[src/rtl/writeback_stage_if.sv]
// Memory-to-writeback handshake bundle: valid/ready plus the retiring
// instruction's destination, ALU result or load address, and load type.
interface writeback_stage_if;
  logic        in_valid;
  logic        in_ready;
  logic        in_reg_write;
  logic        in_mem_to_reg;
  logic [4:0]  in_rd;
  logic [31:0] in_alu_result;
  logic [2:0]  in_load_type;

  modport master (
    output in_valid,
    input  in_ready,
    output in_reg_write,
    output in_mem_to_reg,
    output in_rd,
    output in_alu_result,
    output in_load_type
  );

  modport slave (
    input  in_valid,
    output in_ready,
    input  in_reg_write,
    input  in_mem_to_reg,
    input  in_rd,
    input  in_alu_result,
    input  in_load_type
  );
endinterface

[src/rtl/writeback_stage.sv]
// Final pipeline stage; sole register-file writer. Ports: clk, rst (sync,
// active-high), in_if (slave handshake from memory stage), mem_rvalid /
// mem_rdata (load data), write_enable / write_register / busW (regfile
// write pulse), err_timeout / err_align (sticky), retired (count).
module writeback_stage #(
  parameter int unsigned TIMEOUT = 255
) (
  input  logic        clk,
  input  logic        rst,
  writeback_stage_if.slave in_if,
  input  logic        mem_rvalid,
  input  logic [31:0] mem_rdata,
  output logic        write_enable,
  output logic [4:0]  write_register,
  output logic [31:0] busW,
  output logic        err_timeout,
  output logic        err_align,
  output logic [31:0] retired
);

  localparam logic [0:0] IDLE     = 1'b0;
  localparam logic [0:0] WAIT_MEM = 1'b1;

  localparam logic [2:0] LT_LW  = 3'd0;
  localparam logic [2:0] LT_LH  = 3'd1;
  localparam logic [2:0] LT_LHU = 3'd2;
  localparam logic [2:0] LT_LB  = 3'd3;
  localparam logic [2:0] LT_LBU = 3'd4;

  localparam logic [7:0] CNT_LAST = 8'(TIMEOUT - 1);

  logic [0:0] state;
  logic [7:0] cnt;
  logic [4:0] ld_rd;
  logic [2:0] ld_type;
  logic [1:0] ld_off;
  logic       ld_wr;

  logic [1:0]  in_off;
  logic        in_half;
  logic        in_byte;
  logic        misalign;
  logic        in_wr;
  logic [7:0]  ld_byte;
  logic [15:0] ld_half;
  logic [31:0] ld_data;

  assign in_if.in_ready = (state != WAIT_MEM);

  assign in_off  = in_if.in_alu_result[1:0];
  assign in_half = (in_if.in_load_type == LT_LH) ||
                   (in_if.in_load_type == LT_LHU);
  assign in_byte = (in_if.in_load_type == LT_LB) ||
                   (in_if.in_load_type == LT_LBU);

  // Unknown load types behave as LW, so they need word alignment.
  always_comb begin
    misalign = 1'b0;
    if (in_half)
      misalign = in_off[0];
    else if (!in_byte)
      misalign = (in_off != 2'd0);
  end

  // Writes to r0 are dropped but the instruction still retires.
  assign in_wr = in_if.in_reg_write && (in_if.in_rd != 5'd0);

  // Big-endian: offset 0 is the most significant byte.
  always_comb begin
    ld_byte = mem_rdata[31:24];
    unique case (ld_off)
      2'd0: ld_byte = mem_rdata[31:24];
      2'd1: ld_byte = mem_rdata[23:16];
      2'd2: ld_byte = mem_rdata[15:8];
      2'd3: ld_byte = mem_rdata[7:0];
    endcase
  end

  assign ld_half = ld_off[1] ? mem_rdata[15:0] : mem_rdata[31:16];

  always_comb begin
    ld_data = mem_rdata;
    case (ld_type)
      LT_LH:   ld_data = {{16{ld_half[15]}}, ld_half};
      LT_LHU:  ld_data = {16'd0, ld_half};
      LT_LB:   ld_data = {{24{ld_byte[7]}}, ld_byte};
      LT_LBU:  ld_data = {24'd0, ld_byte};
      default: ld_data = mem_rdata;
    endcase
  end

  always_ff @(posedge clk) begin
    if (rst) begin
      state          <= IDLE;
      cnt            <= 8'd0;
      ld_rd          <= 5'd0;
      ld_type        <= LT_LW;
      ld_off         <= 2'd0;
      ld_wr          <= 1'b0;
      write_enable   <= 1'b0;
      write_register <= 5'd0;
      busW           <= 32'd0;
      err_timeout    <= 1'b0;
      err_align      <= 1'b0;
      retired        <= 32'd0;
    end else begin
      write_enable <= 1'b0;
      case (state)
        IDLE: begin
          if (in_if.in_valid) begin
            if (!in_if.in_mem_to_reg) begin
              if (in_wr) begin
                write_enable   <= 1'b1;
                write_register <= in_if.in_rd;
                busW           <= in_if.in_alu_result;
              end
              retired <= retired + 32'd1;
            end else if (misalign) begin
              err_align <= 1'b1;
              retired   <= retired + 32'd1;
            end else begin
              ld_rd   <= in_if.in_rd;
              ld_type <= in_if.in_load_type;
              ld_off  <= in_off;
              ld_wr   <= in_wr;
              cnt     <= 8'd0;
              state   <= WAIT_MEM;
            end
          end
        end
        WAIT_MEM: begin
          // Data arriving in the final allowed cycle still wins.
          if (mem_rvalid) begin
            if (ld_wr) begin
              write_enable   <= 1'b1;
              write_register <= ld_rd;
              busW           <= ld_data;
            end
            retired <= retired + 32'd1;
            state   <= IDLE;
          end else begin
            cnt <= cnt + 8'd1;
            if (cnt == CNT_LAST) begin
              err_timeout <= 1'b1;
              retired     <= retired + 32'd1;
              state       <= IDLE;
            end
          end
        end
        default: state <= IDLE;
      endcase
    end
  end

endmodule
[src/flat_wrapper.sv]
// flat-port wrapper written by rule: the top's interface ports become plain ports
module writeback_stage_flat 
#(
  parameter int unsigned TIMEOUT = 255
)
  (clk, rst, mem_rvalid, mem_rdata, write_enable, write_register, busW, err_timeout, err_align, retired, in_if_in_valid, in_if_in_ready, in_if_in_reg_write, in_if_in_mem_to_reg, in_if_in_rd, in_if_in_alu_result, in_if_in_load_type);
  writeback_stage_if in_if_i ();
  input  logic clk;
  input  logic rst;
  input  logic mem_rvalid;
  input  logic [31:0] mem_rdata;
  output logic write_enable;
  output logic [4:0] write_register;
  output logic [31:0] busW;
  output logic err_timeout;
  output logic err_align;
  output logic [31:0] retired;
  input wire logic [$bits(in_if_i.in_valid)-1:0] in_if_in_valid;
  output wire logic [$bits(in_if_i.in_ready)-1:0] in_if_in_ready;
  input wire logic [$bits(in_if_i.in_reg_write)-1:0] in_if_in_reg_write;
  input wire logic [$bits(in_if_i.in_mem_to_reg)-1:0] in_if_in_mem_to_reg;
  input wire logic [$bits(in_if_i.in_rd)-1:0] in_if_in_rd;
  input wire logic [$bits(in_if_i.in_alu_result)-1:0] in_if_in_alu_result;
  input wire logic [$bits(in_if_i.in_load_type)-1:0] in_if_in_load_type;
  assign in_if_i.in_valid = in_if_in_valid;
  assign in_if_in_ready = in_if_i.in_ready;
  assign in_if_i.in_reg_write = in_if_in_reg_write;
  assign in_if_i.in_mem_to_reg = in_if_in_mem_to_reg;
  assign in_if_i.in_rd = in_if_in_rd;
  assign in_if_i.in_alu_result = in_if_in_alu_result;
  assign in_if_i.in_load_type = in_if_in_load_type;
  writeback_stage #(.TIMEOUT(TIMEOUT)) u_core (.clk(clk), .rst(rst), .in_if(in_if_i), .mem_rvalid(mem_rvalid), .mem_rdata(mem_rdata), .write_enable(write_enable), .write_register(write_register), .busW(busW), .err_timeout(err_timeout), .err_align(err_align), .retired(retired));
endmodule
[config.mk]
export PLATFORM = asap7
export DESIGN_NAME = writeback_stage_flat
export DESIGN_NICKNAME = d
export VERILOG_FILES = /design/src/rtl/writeback_stage_if.sv /design/src/rtl/writeback_stage.sv /design/src/flat_wrapper.sv
export SDC_FILE = /design/constraint.sdc
export NUM_CORES = 1
export LEC_CHECK = 0
export ABC_AREA = 1
export BUFFER_PORTS_ARGS = -buffer_cell BUFx4_ASAP7_75t_R
export CAP_MARGIN = 10
export CORE_MARGIN = 2.5
export CORE_UTILIZATION = 41
export CORNER = BC
export CTS_CLUSTER_SIZE = 28
export DETAILED_ROUTE_END_ITERATION = 6
export SYNTH_ARGS = -nofsm -noshare
export SYNTH_HDL_FRONTEND = slang
export SYNTH_SLANG_ARGS = --single-unit
[constraint.sdc]
# times in ps, capacitances in fF
create_clock -name clk -period 283 [get_ports clk]
set_input_delay 28.3 -clock clk [delete_from_list [all_inputs] [get_ports clk]]
set_output_delay 28.3 -clock clk [all_outputs]
set_load 5 [all_outputs]
Yosys cells after proc, flatten, opt, wreduce, memory -nomap -nowiden. Cells that the tools add are included.

Bits in registers: 92. Latch bits: 0. Memory bits (writable): 0. Memory bits (read-only): 0. Bits of input ports: 78. Output and inout port bits: 73. Word-level logic and storage cells: 91. Memories: 0.

$add $sub $neg: 2. $mul: 0. Divide/modulo/power cells: 0. $lt $le $gt $ge: 0. Equality and inequality tests: 22. Shift-type cells: 0. Muxes and demuxes: 40. Bitwise logic cells: 3. Reduce and logical (&&, ||, !) cells: 12.

Operator list (count): two-way mux 32 bit (10); case mux 32 bit (2 select lines) (2); case mux 32 bit (4 select lines) (1); adder 32 x 1 -> 32 bit (second input constant) (1); two-way mux 8 bit (4); case mux 8 bit (4 select lines) (1); two-way mux 5 bit (5); two-way mux 16 bit (1); case mux 8 bit (2 select lines) (1); equality test 3 x 2 -> 1 bit (second input constant) (4); two-way mux 1 bit (12); != test 2 bit (second input constant) (6); AND reduction 4 bit (3); case mux 5 bit (2 select lines) (1); adder 8 x 1 -> 8 bit (second input constant) (1); equality test 8 bit (second input constant) (1); equality test 3 x 1 -> 1 bit (second input constant) (2); equality test 3 bit (second input constant) (2); AND reduction 3 bit (2); AND reduction 5 bit (1); nonzero test 5 bit (1); equality test 2 bit (second input constant) (2); != test 2 x 1 -> 1 bit (second input constant) (2); case mux 1 bit (2 select lines) (2); other kinds (8) (11).

Depth between registers and ports, before layout. Gate-level depths: netlist of the first run.

Depth in word-level cells: 8. Depth in mapped cells: 10. Mapped depth without buffers: 9.

Least setup slack after synthesis of the first run. OpenSTA, ideal clock, no wires.

Path type: register -> register. Start point: register u_core.state. End point: register u_core.retired[19]. Setup time: 13.9 ps. Arrival time: 200.4 ps. Data required time: 269.1 ps. Path slack: 68.7 ps. Stages on the path, launching flop included: 9. Buffers on the path: 2. Period minus slack after synthesis: 214.3 ps. Path through: DFFHQNx1 > BUFx3 > NOR2x1 > OAI21x1 > OAI21x1 > AOI21x1 > BUFx2 > OAI21x1 > AOI21x1.

Longest elaborated chain between the ends: 3. Elaborated cells on any way between the ends: 6. Those cells by class: 3 x eq/ne; 1 x mux; 1 x bitwise; 1 x reduce/logical.

RTL lines: start: declaration (RTL line writeback_stage.sv:32) `logic [0:0] state;`; start signal: assignment (RTL line writeback_stage.sv:94) `state <= IDLE;`; start signal: assignment (RTL line writeback_stage.sv:127) `state <= WAIT_MEM;`; start signal: assignment (RTL line writeback_stage.sv:140) `state <= IDLE;`; NOT 1 bit (no line); != test 3 x 2 -> 1 bit (no line) / != test 2 bit (equally long branches); AND reduction 3 bit (no line); end signal: assignment (RTL line writeback_stage.sv:117) `retired <= retired + 32'd1;`; end signal: assignment (RTL line writeback_stage.sv:120) `retired <= retired + 32'd1;`; end signal: assignment (RTL line writeback_stage.sv:139) `retired <= retired + 32'd1;`; end: declaration (RTL line writeback_stage.sv:18) `output logic [31:0] retired`.

Parallel ways exist; a longest one is shown, timed or not. A chain may end at the register's enable or synchronous reset.

Final worst setup path of the first run.
Start point: register u_core.ld_type[2]. End point: register u_core.busW[28].

Longest elaborated chain between the ends: 5. Elaborated cells on any way between the ends: 8. Those cells by class: 4 x eq/ne; 4 x mux.

RTL lines: start: declaration (RTL line writeback_stage.sv:35) `logic [2:0] ld_type;`; start signal: assignment (RTL line writeback_stage.sv:123) `ld_type <= in_if.in_load_type;`; equality test 3 bit (tied with other cells) (RTL line writeback_stage.sv:83) `case (ld_type)`; case mux 32 bit (4 select lines) * (RTL line writeback_stage.sv:83); two-way mux 32 bit * (RTL line writeback_stage.sv:134) `if (ld_wr) begin`; two-way mux 32 bit * (RTL line writeback_stage.sv:133) `if (mem_rvalid) begin`; case mux 32 bit (2 select lines) * (RTL line writeback_stage.sv:108) `case (state)`; end signal: assignment (RTL line writeback_stage.sv:115) `busW <= in_if.in_alu_result;`; end signal: assignment (RTL line writeback_stage.sv:137) `busW <= ld_data;`; end: declaration (RTL line writeback_stage.sv:15) `output logic [31:0] busW,`.

Mark *: on every way between the ends. The rest lies on a longest branch, timed or not. The select of a mux whose other input is x is not followed.

==> summary.txt, run 1 <==
Critical path
  – CP arrival: 271 ps
  – CP max stage delay: 60 ps
  – CP startpoint kind: flop
  – Critical path's slowest cell: DFFHQNx1
  – Worst path bufs/invs: 1
  – Cell Chain, Critical Path: NAND2x2 -> OAI22x1 -> NOR2x2 -> INVx6 -> OAI21x1 -> OAI21x1 -> OAI21x1
  – CP Max Fanout: 24
  – CP delay by family, top: compound AO/OA/AOI/OAI gates
  – Critical Path End Type: flop
  – Kind of critical path: reg -> reg
  – CP dominant cell by count: OAI21x1
  – Worst path required time: 321 ps

Clocking
  – CTS tree: built
  – Post CTS Setup Buffer Count: 0
  – Clk sink count: 92
  – Maximum clock insertion buffer count: 2
  – H-tree levels: 3
  – Worst-path clk slew: 22 ps
  – Clock Tree Root: BUFx4
  – Worst-skew pair later-pin latency: 51 ps
  – Post-CTS Resized: 0
  – CTS buffer count: 9

Yosys
  – Syn Nets: 942
  – Yosys top cell by area: DFFHQNx1
  – FFs w/ async S/R, synth: 0
  – Syn_area_per_cell: 0.1136 sq um
  – Seq/Total Area, Yosys: 0.2733
  – Syn Inst Count: 864
  – Synth Warn #: 1
  – Post-synth top area share: 0.2733
  – Synth cell types: 33
  – Post-Synthesis Cell Area: 98.15 sq um
  – Synth Flop Type: DFFHQNx1
  – Top cells by area, synth: DFFHQNx1, OAI21x1, NAND2x1
  – #FFs+latches synth: 92

Place
  – Port bufs: 150
  – Gpl congestion: 0.5374
  – Dpl hpwl: 1940 um
  – Inst Count DP: 1104

Floorplan
  – Die width: 20.47 um
  – Row cnt: 56
  – DIE HEIGHT: 20.47 um
  – Starting Density: 0.4218
  – Core outline area: 232.7 sq um
  – I/O pin cnt: 151
  – Die Footprint: 419.1 sq um

Timing
  – Max transition margin: 0.4635
  – Final period util: 0.8241
  – Fmax: 4288 MHz
  – # setup viols final: 0
  – Slew Limit Fails: 0
  – Final TNS setup: 0 ps
  – Worst Max-Slew Pin Slew: 171.7 ps
  – Unrepaired setup endpoints after global routing: no
  – Final hold vios: 0
  – Min Tclk post-route: 233.2 ps
  – Clock Skew: 4.544 ps

Global routing
  – GR Overflow Total: 0
  – Total GRT Usage: 0.06876
  – Maximum number of pins on one net before global-route repair: 61
  – Vias in the first global route: 6672
  – Global-route wire length before repair: 3636 um

Routing
  – Routed WL per cell: 2.130 um
  – DR vias/cell: 6.375
  – First-pass iteration count of the detailed router: 3
  – ANT nets after route: 0
  – DR DRC count: 0
  – Iter 0 DRT Violations: 88
  – Final WL: 2413 um
  – Via Count: 7223

Final layout
  – Inserted Diodes: 0
  – Layout area overhead: 20.10%
  – Final Net Count: 1095
  – Share of cells above drive strength 1: 0.2811
  – Filler Cell Count: 1355
  – Finished Layout Cells: 1133

Job
  – Max Cap Viol: 0

Run status
  – Status: completed

Worst hold path
  – Hold WC Path Type: in -> reg

Power
  – PwrDens: 10040 mW/mm^2
  – Maximum vdd ir drop: 0.002848 V
  – Static Leakage: 73.11 nW
## through the flow
stage	cell area (sq um)	worst slack, ps	power [mW]	utilization	hold slack, ps
after floorplan	98.15	68.69	0.7740	-	31.47
after global placement	114.8	53.49	0.8475	0.4935	40.57
after detailed placement	114.8	47.89	0.8475	0.4935	40.32
after CTS	117.9	51.00	1.191	0.5066	4.663
after global routing	117.9	39.98	1.219	0.5066	4.516
final	117.9	49.79	1.183	0.5066	6.527
## cell usage after synthesis (2+ instances only)
master / instances
OR2x2: 24
BUFx3: 6
XOR2x2: 15
OAI21x1: 129
AO21x1: 18
NAND2x1: 163
BUFx12f: 2
AND2x2: 9
AO22x1: 5
NAND3x1: 4
OR2x4: 3
AOI211x1: 2
AND3x1: 7
NOR2x1: 91
OA21x2: 29
DFFHQNx1: 92
BUFx6f: 2
NAND2x2: 5
BUFx2: 26
INVx1: 136
INVx6: 2
AND4x1: 2
NOR3x1: 14
AOI21x1: 69
## area by class of cell
cell class / instances / area, sq um / share of cell area
clock buffer: 12 / 1.706 / 0.01447
multi-input combinational: 593 / 61.45 / 0.5213
inverter: 141 / 6.415 / 0.05442
timing repair buffer: 180 / 17.90 / 0.1519
sequential: 92 / 26.83 / 0.2276
tap: 112 / 3.266 / 0.02771
clock inverter: 3 / 0.3062 / 0.002597
## path summary, 6_finish.rpt
path / start / endpoint / slack (ps) / cells after the start
hold reg to reg: u_core.cnt[0] / u_core.cnt[0] / 41 / 1
setup / recovery: u_core.ld_type[2] / u_core.busW[28] / 50 / 7
setup reg to reg: u_core.ld_type[2] / u_core.busW[28] / 50 / 7
hold / removal: rst / u_core.retired[14] / 7 / 2
## state kept, by name (all words and copies together) (netlist names)
signal and cells:
u_core.ld_wr 1, u_core.busW 32, u_core.ld_rd 5, u_core.ld_off 2, u_core.write_register 5, u_core.write_enable 1
u_core.err_align 1, u_core.state 1, u_core.ld_type 3, u_core.retired 32, u_core.cnt 8, u_core.err_timeout 1
## cells in the final DEF, fill, tap and decap left out, drive strengths merged
cell type,instances
AND2,9
AND3,7
AND4,2
AND5,1
AO21,18
AO22,5
AOI21,69
AOI211,2
BUF,192
DFFHQN,92
INV,144
NAND2,168
NAND3,4
NOR2,92
NOR3,14
OA21,29
OA211,1
OAI21,129
OAI22,1
OR2,27
XOR2,15
## power by group
group          internal [mW]  switching [mW]
registers              0.509          0.0135
clock network          0.164           0.188
logic                  0.124           0.184
total                  0.797           0.386
## timing repair
action | 4_1_cts | 5_1_grt
endpoints found under the setup margin | 0 | 0
endpoints found under the hold margin | 15 | 0
hold buffers | 14 | 0
## metal layers
layer  routed length, um  track usage  vias to the layer above
M7                     0            0                        -
M2                  1008       0.1620                     3789
M3                   962       0.1147                      313
M4                   271      0.03270                      105
M5                   171      0.03047                        0
M1                     -            -                     3016
M6                     0            0                        0
## cells by family (layout without fill, tap and decap cells)
logic type      after synthesis  after routing  synth area share
xor+xnor                     15             15           0.02451
flops                        92             92            0.2733
compound gates              254            254            0.2944
simple gates                324            324            0.3072
buf+inv                     179            336            0.1006
Note: power is estimated with default switching activity, not from simulation.
==> run 2, diff against run 1 <==
PLACE_DENSITY = 0.66   (was not set)
clock period = 200 ps   (was 283 ps; I/O delays follow)
==> run 2 against run 1 <==
Against the previous run: fmax grew 19%; count of clock-buffer cells in the layout is 2 higher; via count up 4.8%; sequential power up 41%; setup slack got worse by 45 ps; die area stayed put; hold slack got worse by 5.2 ps; first-iteration DRC count rose by 83%.
==> summary.txt, run 2 (synthesis results as in run 1) <==
Power
  – PwrDens: 13570 mW/mm^2 (+35%)
  – Maximum vdd ir drop: 0.004942 V (+74%)
  – Static Leakage: 79.63 nW (+8.9%)

Floorplan
  – Starting Density: 0.4218 (unchanged)
  – Core outline area: 232.7 sq um (unchanged)
  – Die width: 20.47 um (unchanged)
  – Die Footprint: 419.1 sq um (unchanged)
  – Row cnt: 56 (unchanged)
  – DIE HEIGHT: 20.47 um (unchanged)
  – I/O pin cnt: 151 (unchanged)

Global routing
  – Maximum number of pins on one net before global-route repair: 25 (-59%)
  – Global-route wire length before repair: 3755 um (+3.3%)
  – Vias in the first global route: 7089 (+6.3%)
  – Total GRT Usage: 0.06996 (+0.001204)
  – GR Overflow Total: 0 (unchanged)

Routing
  – Final WL: 2420 um (+0.29%)
  – DR DRC count: 0 (unchanged)
  – Via Count: 7568 (+4.8%)
  – Sum of routed wire segments on M2: 1009 um (about the same)
  – Iter 0 DRT Violations: 161 (+83%)
  – DR vias/cell: 6.265 (-1.7%)
  – Routed WL per cell: 2.003 um (-5.9%)
  – Detail Route M3 WL: 1048 um (+8.9%)
  – ANT nets after route: 0 (unchanged)
  – First-pass iteration count of the detailed router: 4 (+1)
  – M4 WL post-DR: 259 um (-4.4%)

Clocking
  – CTS tree: built
  – Clock Tree Root: BUFx4
  – H-tree levels: 3 (unchanged)
  – Clk sink count: 92 (unchanged)
  – Worst-path clk slew: 20 ps (about the same)
  – Maximum clock insertion buffer count: 2 (unchanged)
  – CTS buffer count: 9 (unchanged)
  – Worst-skew pair later-pin latency: 51 ps (about the same)

Place
  – Dpl hpwl: 1979 um (+2.0%)
  – Inst Count DP: 1137 (+3.0%)
  – Gpl congestion: 0.5450 (+1.4%)
  – Port bufs: 150 (unchanged)

Critical path
  – CP arrival: 234 ps (-37 ps)
  – Worst path bufs/invs: 0 (-1)
  – CP delay by family, top: simple AND/OR/NAND/NOR gates
  – R2R Path End: u_core.retired[15]
  – Critical Path End Type: flop
  – CP startpoint kind: flop
  – Reg2reg setup slack: 4 ps (-45 ps)
  – Critical path's slowest cell: DFFHQNx1
  – Worst Reg-to-Reg Cells: 7 (unchanged)
  – Cell Chain, Critical Path: NOR2x1 -> NAND2x2 -> NOR2x1 -> NAND2x1 -> XOR2x2 -> NAND2x1 -> AOI21x1
  – R2r startpoint: u_core.retired[0]
  – Kind of critical path: reg -> reg
  – CP Max Fanout: 5 (-79%)
  – CP max stage delay: 43 ps (-17 ps)
  – Worst path required time: 239 ps (-82 ps)

Timing
  – Clock Skew: 4.410 ps (-0.1341 ps)
  – Fmax: 5112 MHz (+19%)
  – Final hold vios: 0 (unchanged)
  – Final period util: 0.9780 (+0.1540)
  – Min Tclk post-route: 195.6 ps (-37.60 ps)
  – Max transition margin: 0.7264 (+0.2630)
  – Hold Slack: 1.309 ps (-5.218 ps)
  – Slew Limit Fails: 0 (unchanged)
  – Unrepaired setup endpoints after global routing: yes
  – # setup viols final: 0 (unchanged)
  – Worst Max-Slew Pin Slew: 87.54 ps (-84.15 ps)
  – Final TNS setup: 0 ps (unchanged)

Final layout
  – Commonest cells after routing, fill and taps aside: NAND2x1, BUFx4, INVx1
  – Most common cell after layout, fill and taps aside: NAND2x1
  – Share of cells above drive strength 1: 0.3358 (+0.05467)
  – Top flop regs: u_core.busW x32, u_core.retired x32, u_core.cnt x8
  – Inserted Diodes: 0 (unchanged)
  – Finished Layout Cells: 1208 (+6.6%)
  – Layout area overhead: 26.60%
  – Filler Cell Count: 1310 (-3.3%)
  – Final Util: 0.5340 (+0.02744)
  – Multi-input gate area: 61.51 sq um (about the same)
  – Register area: 26.89 sq um (+0.22%)
  – Final Net Count: 1169 (+6.8%)

Run status
  – Status: completed

Worst hold path
  – Worst Hold Path EP: u_core.state
  – WHS Path Cells: 4 (+2)
  – Worst Hold Launch: mem_rvalid
  – Hold WC Path Type: in -> reg

Job
  – Max Cap Viol: 0 (unchanged)
==> run 2: changes by cell type in the layout (fill, tap and decap cells not counted), moves of 2 or more <==
cell	delta
DFFHQNx1	-4
BUFx2	+40
BUFx6f	+8
BUFx3	+29
INVx6	-2
DFFHQNx2	+4
==> run 2: layout make-up <==
cell class,count,area share
Multi-Input combinational cell,593,0.4950
Sequential cell,92,0.2164
Clock inverter,2,0.001408
Timing Repair Buffer,254,0.1956
Tap cell,112,0.02628
Clock buffer,14,0.01361
Inverter,141,0.05174
==> run 2: what timing repair did <==
item	CTS	global route
hold endpoints to repair	41	7
endpoints found under the setup margin	0	33
setup buffers	0	4
hold buffers	44	7
gates resized for setup	0	2
==> run 2: worst reg2reg max path: cells and delay by family, from the launching register on <==
family           cells  stage delay [ps]
AND/OR/NAND/NOR      5              101
flip-flops           1               43
XOR/XNOR             1               32
AO/OA/AOI/OAI        1                8
==> run 2: power breakdown <==
| part | internal, mW | leakage, nW | switching, mW | total, mW |
|---|---|---|---|---|
| logic | 0.210 | 62.8 | 0.276 | 0.486 |
| registers | 0.720 | 15.3 | 0.0143 | 0.735 |
| clock network | 0.212 | 1.49 | 0.254 | 0.466 |
| total | 1.14 | 79.6 | 0.544 | 1.69 |
==> run 2: routing by layer <==
metal	vias up	GRT usage	share of wire
M1	3165	-	-
M2	3985	0.1660	0.42
M3	337	0.1278	0.43
M4	81	0.02924	0.11
M5	0	0.01878	0.042
M6	0	0	0
M7	-	0	0
==> run 2: per-stage QoR <==
step | setup WS [ps] | total power [mW] | instance area (sq um)
after floorplan | -4.965 | 1.101 | 98.62
after global placement | 6.682 | 1.223 | 118.3
after detailed placement | 4.244 | 1.224 | 118.3
after CTS | 3.622 | 1.689 | 123.4
after global routing | -2.508 | 1.733 | 124.3
final | 4.392 | 1.687 | 124.3
==> run 2: worst max path at each step <==
stage | slack, ps | depth (start not counted) | end | from
after global placement | 7 | 8 | u_core.busW[13] | u_core.ld_type[2]
after detailed placement | 4 | 7 | u_core.busW[12] | u_core.ld_type[2]
after global routing | -3 | 8 | u_core.retired[20] | u_core.retired[3]
after CTS | 4 | 7 | u_core.busW[12] | u_core.ld_type[2]
final | 4 | 7 | u_core.retired[15] | u_core.retired[0]
after floorplan | -5 | 9 | u_core.busW[12] | u_core.ld_type[1]
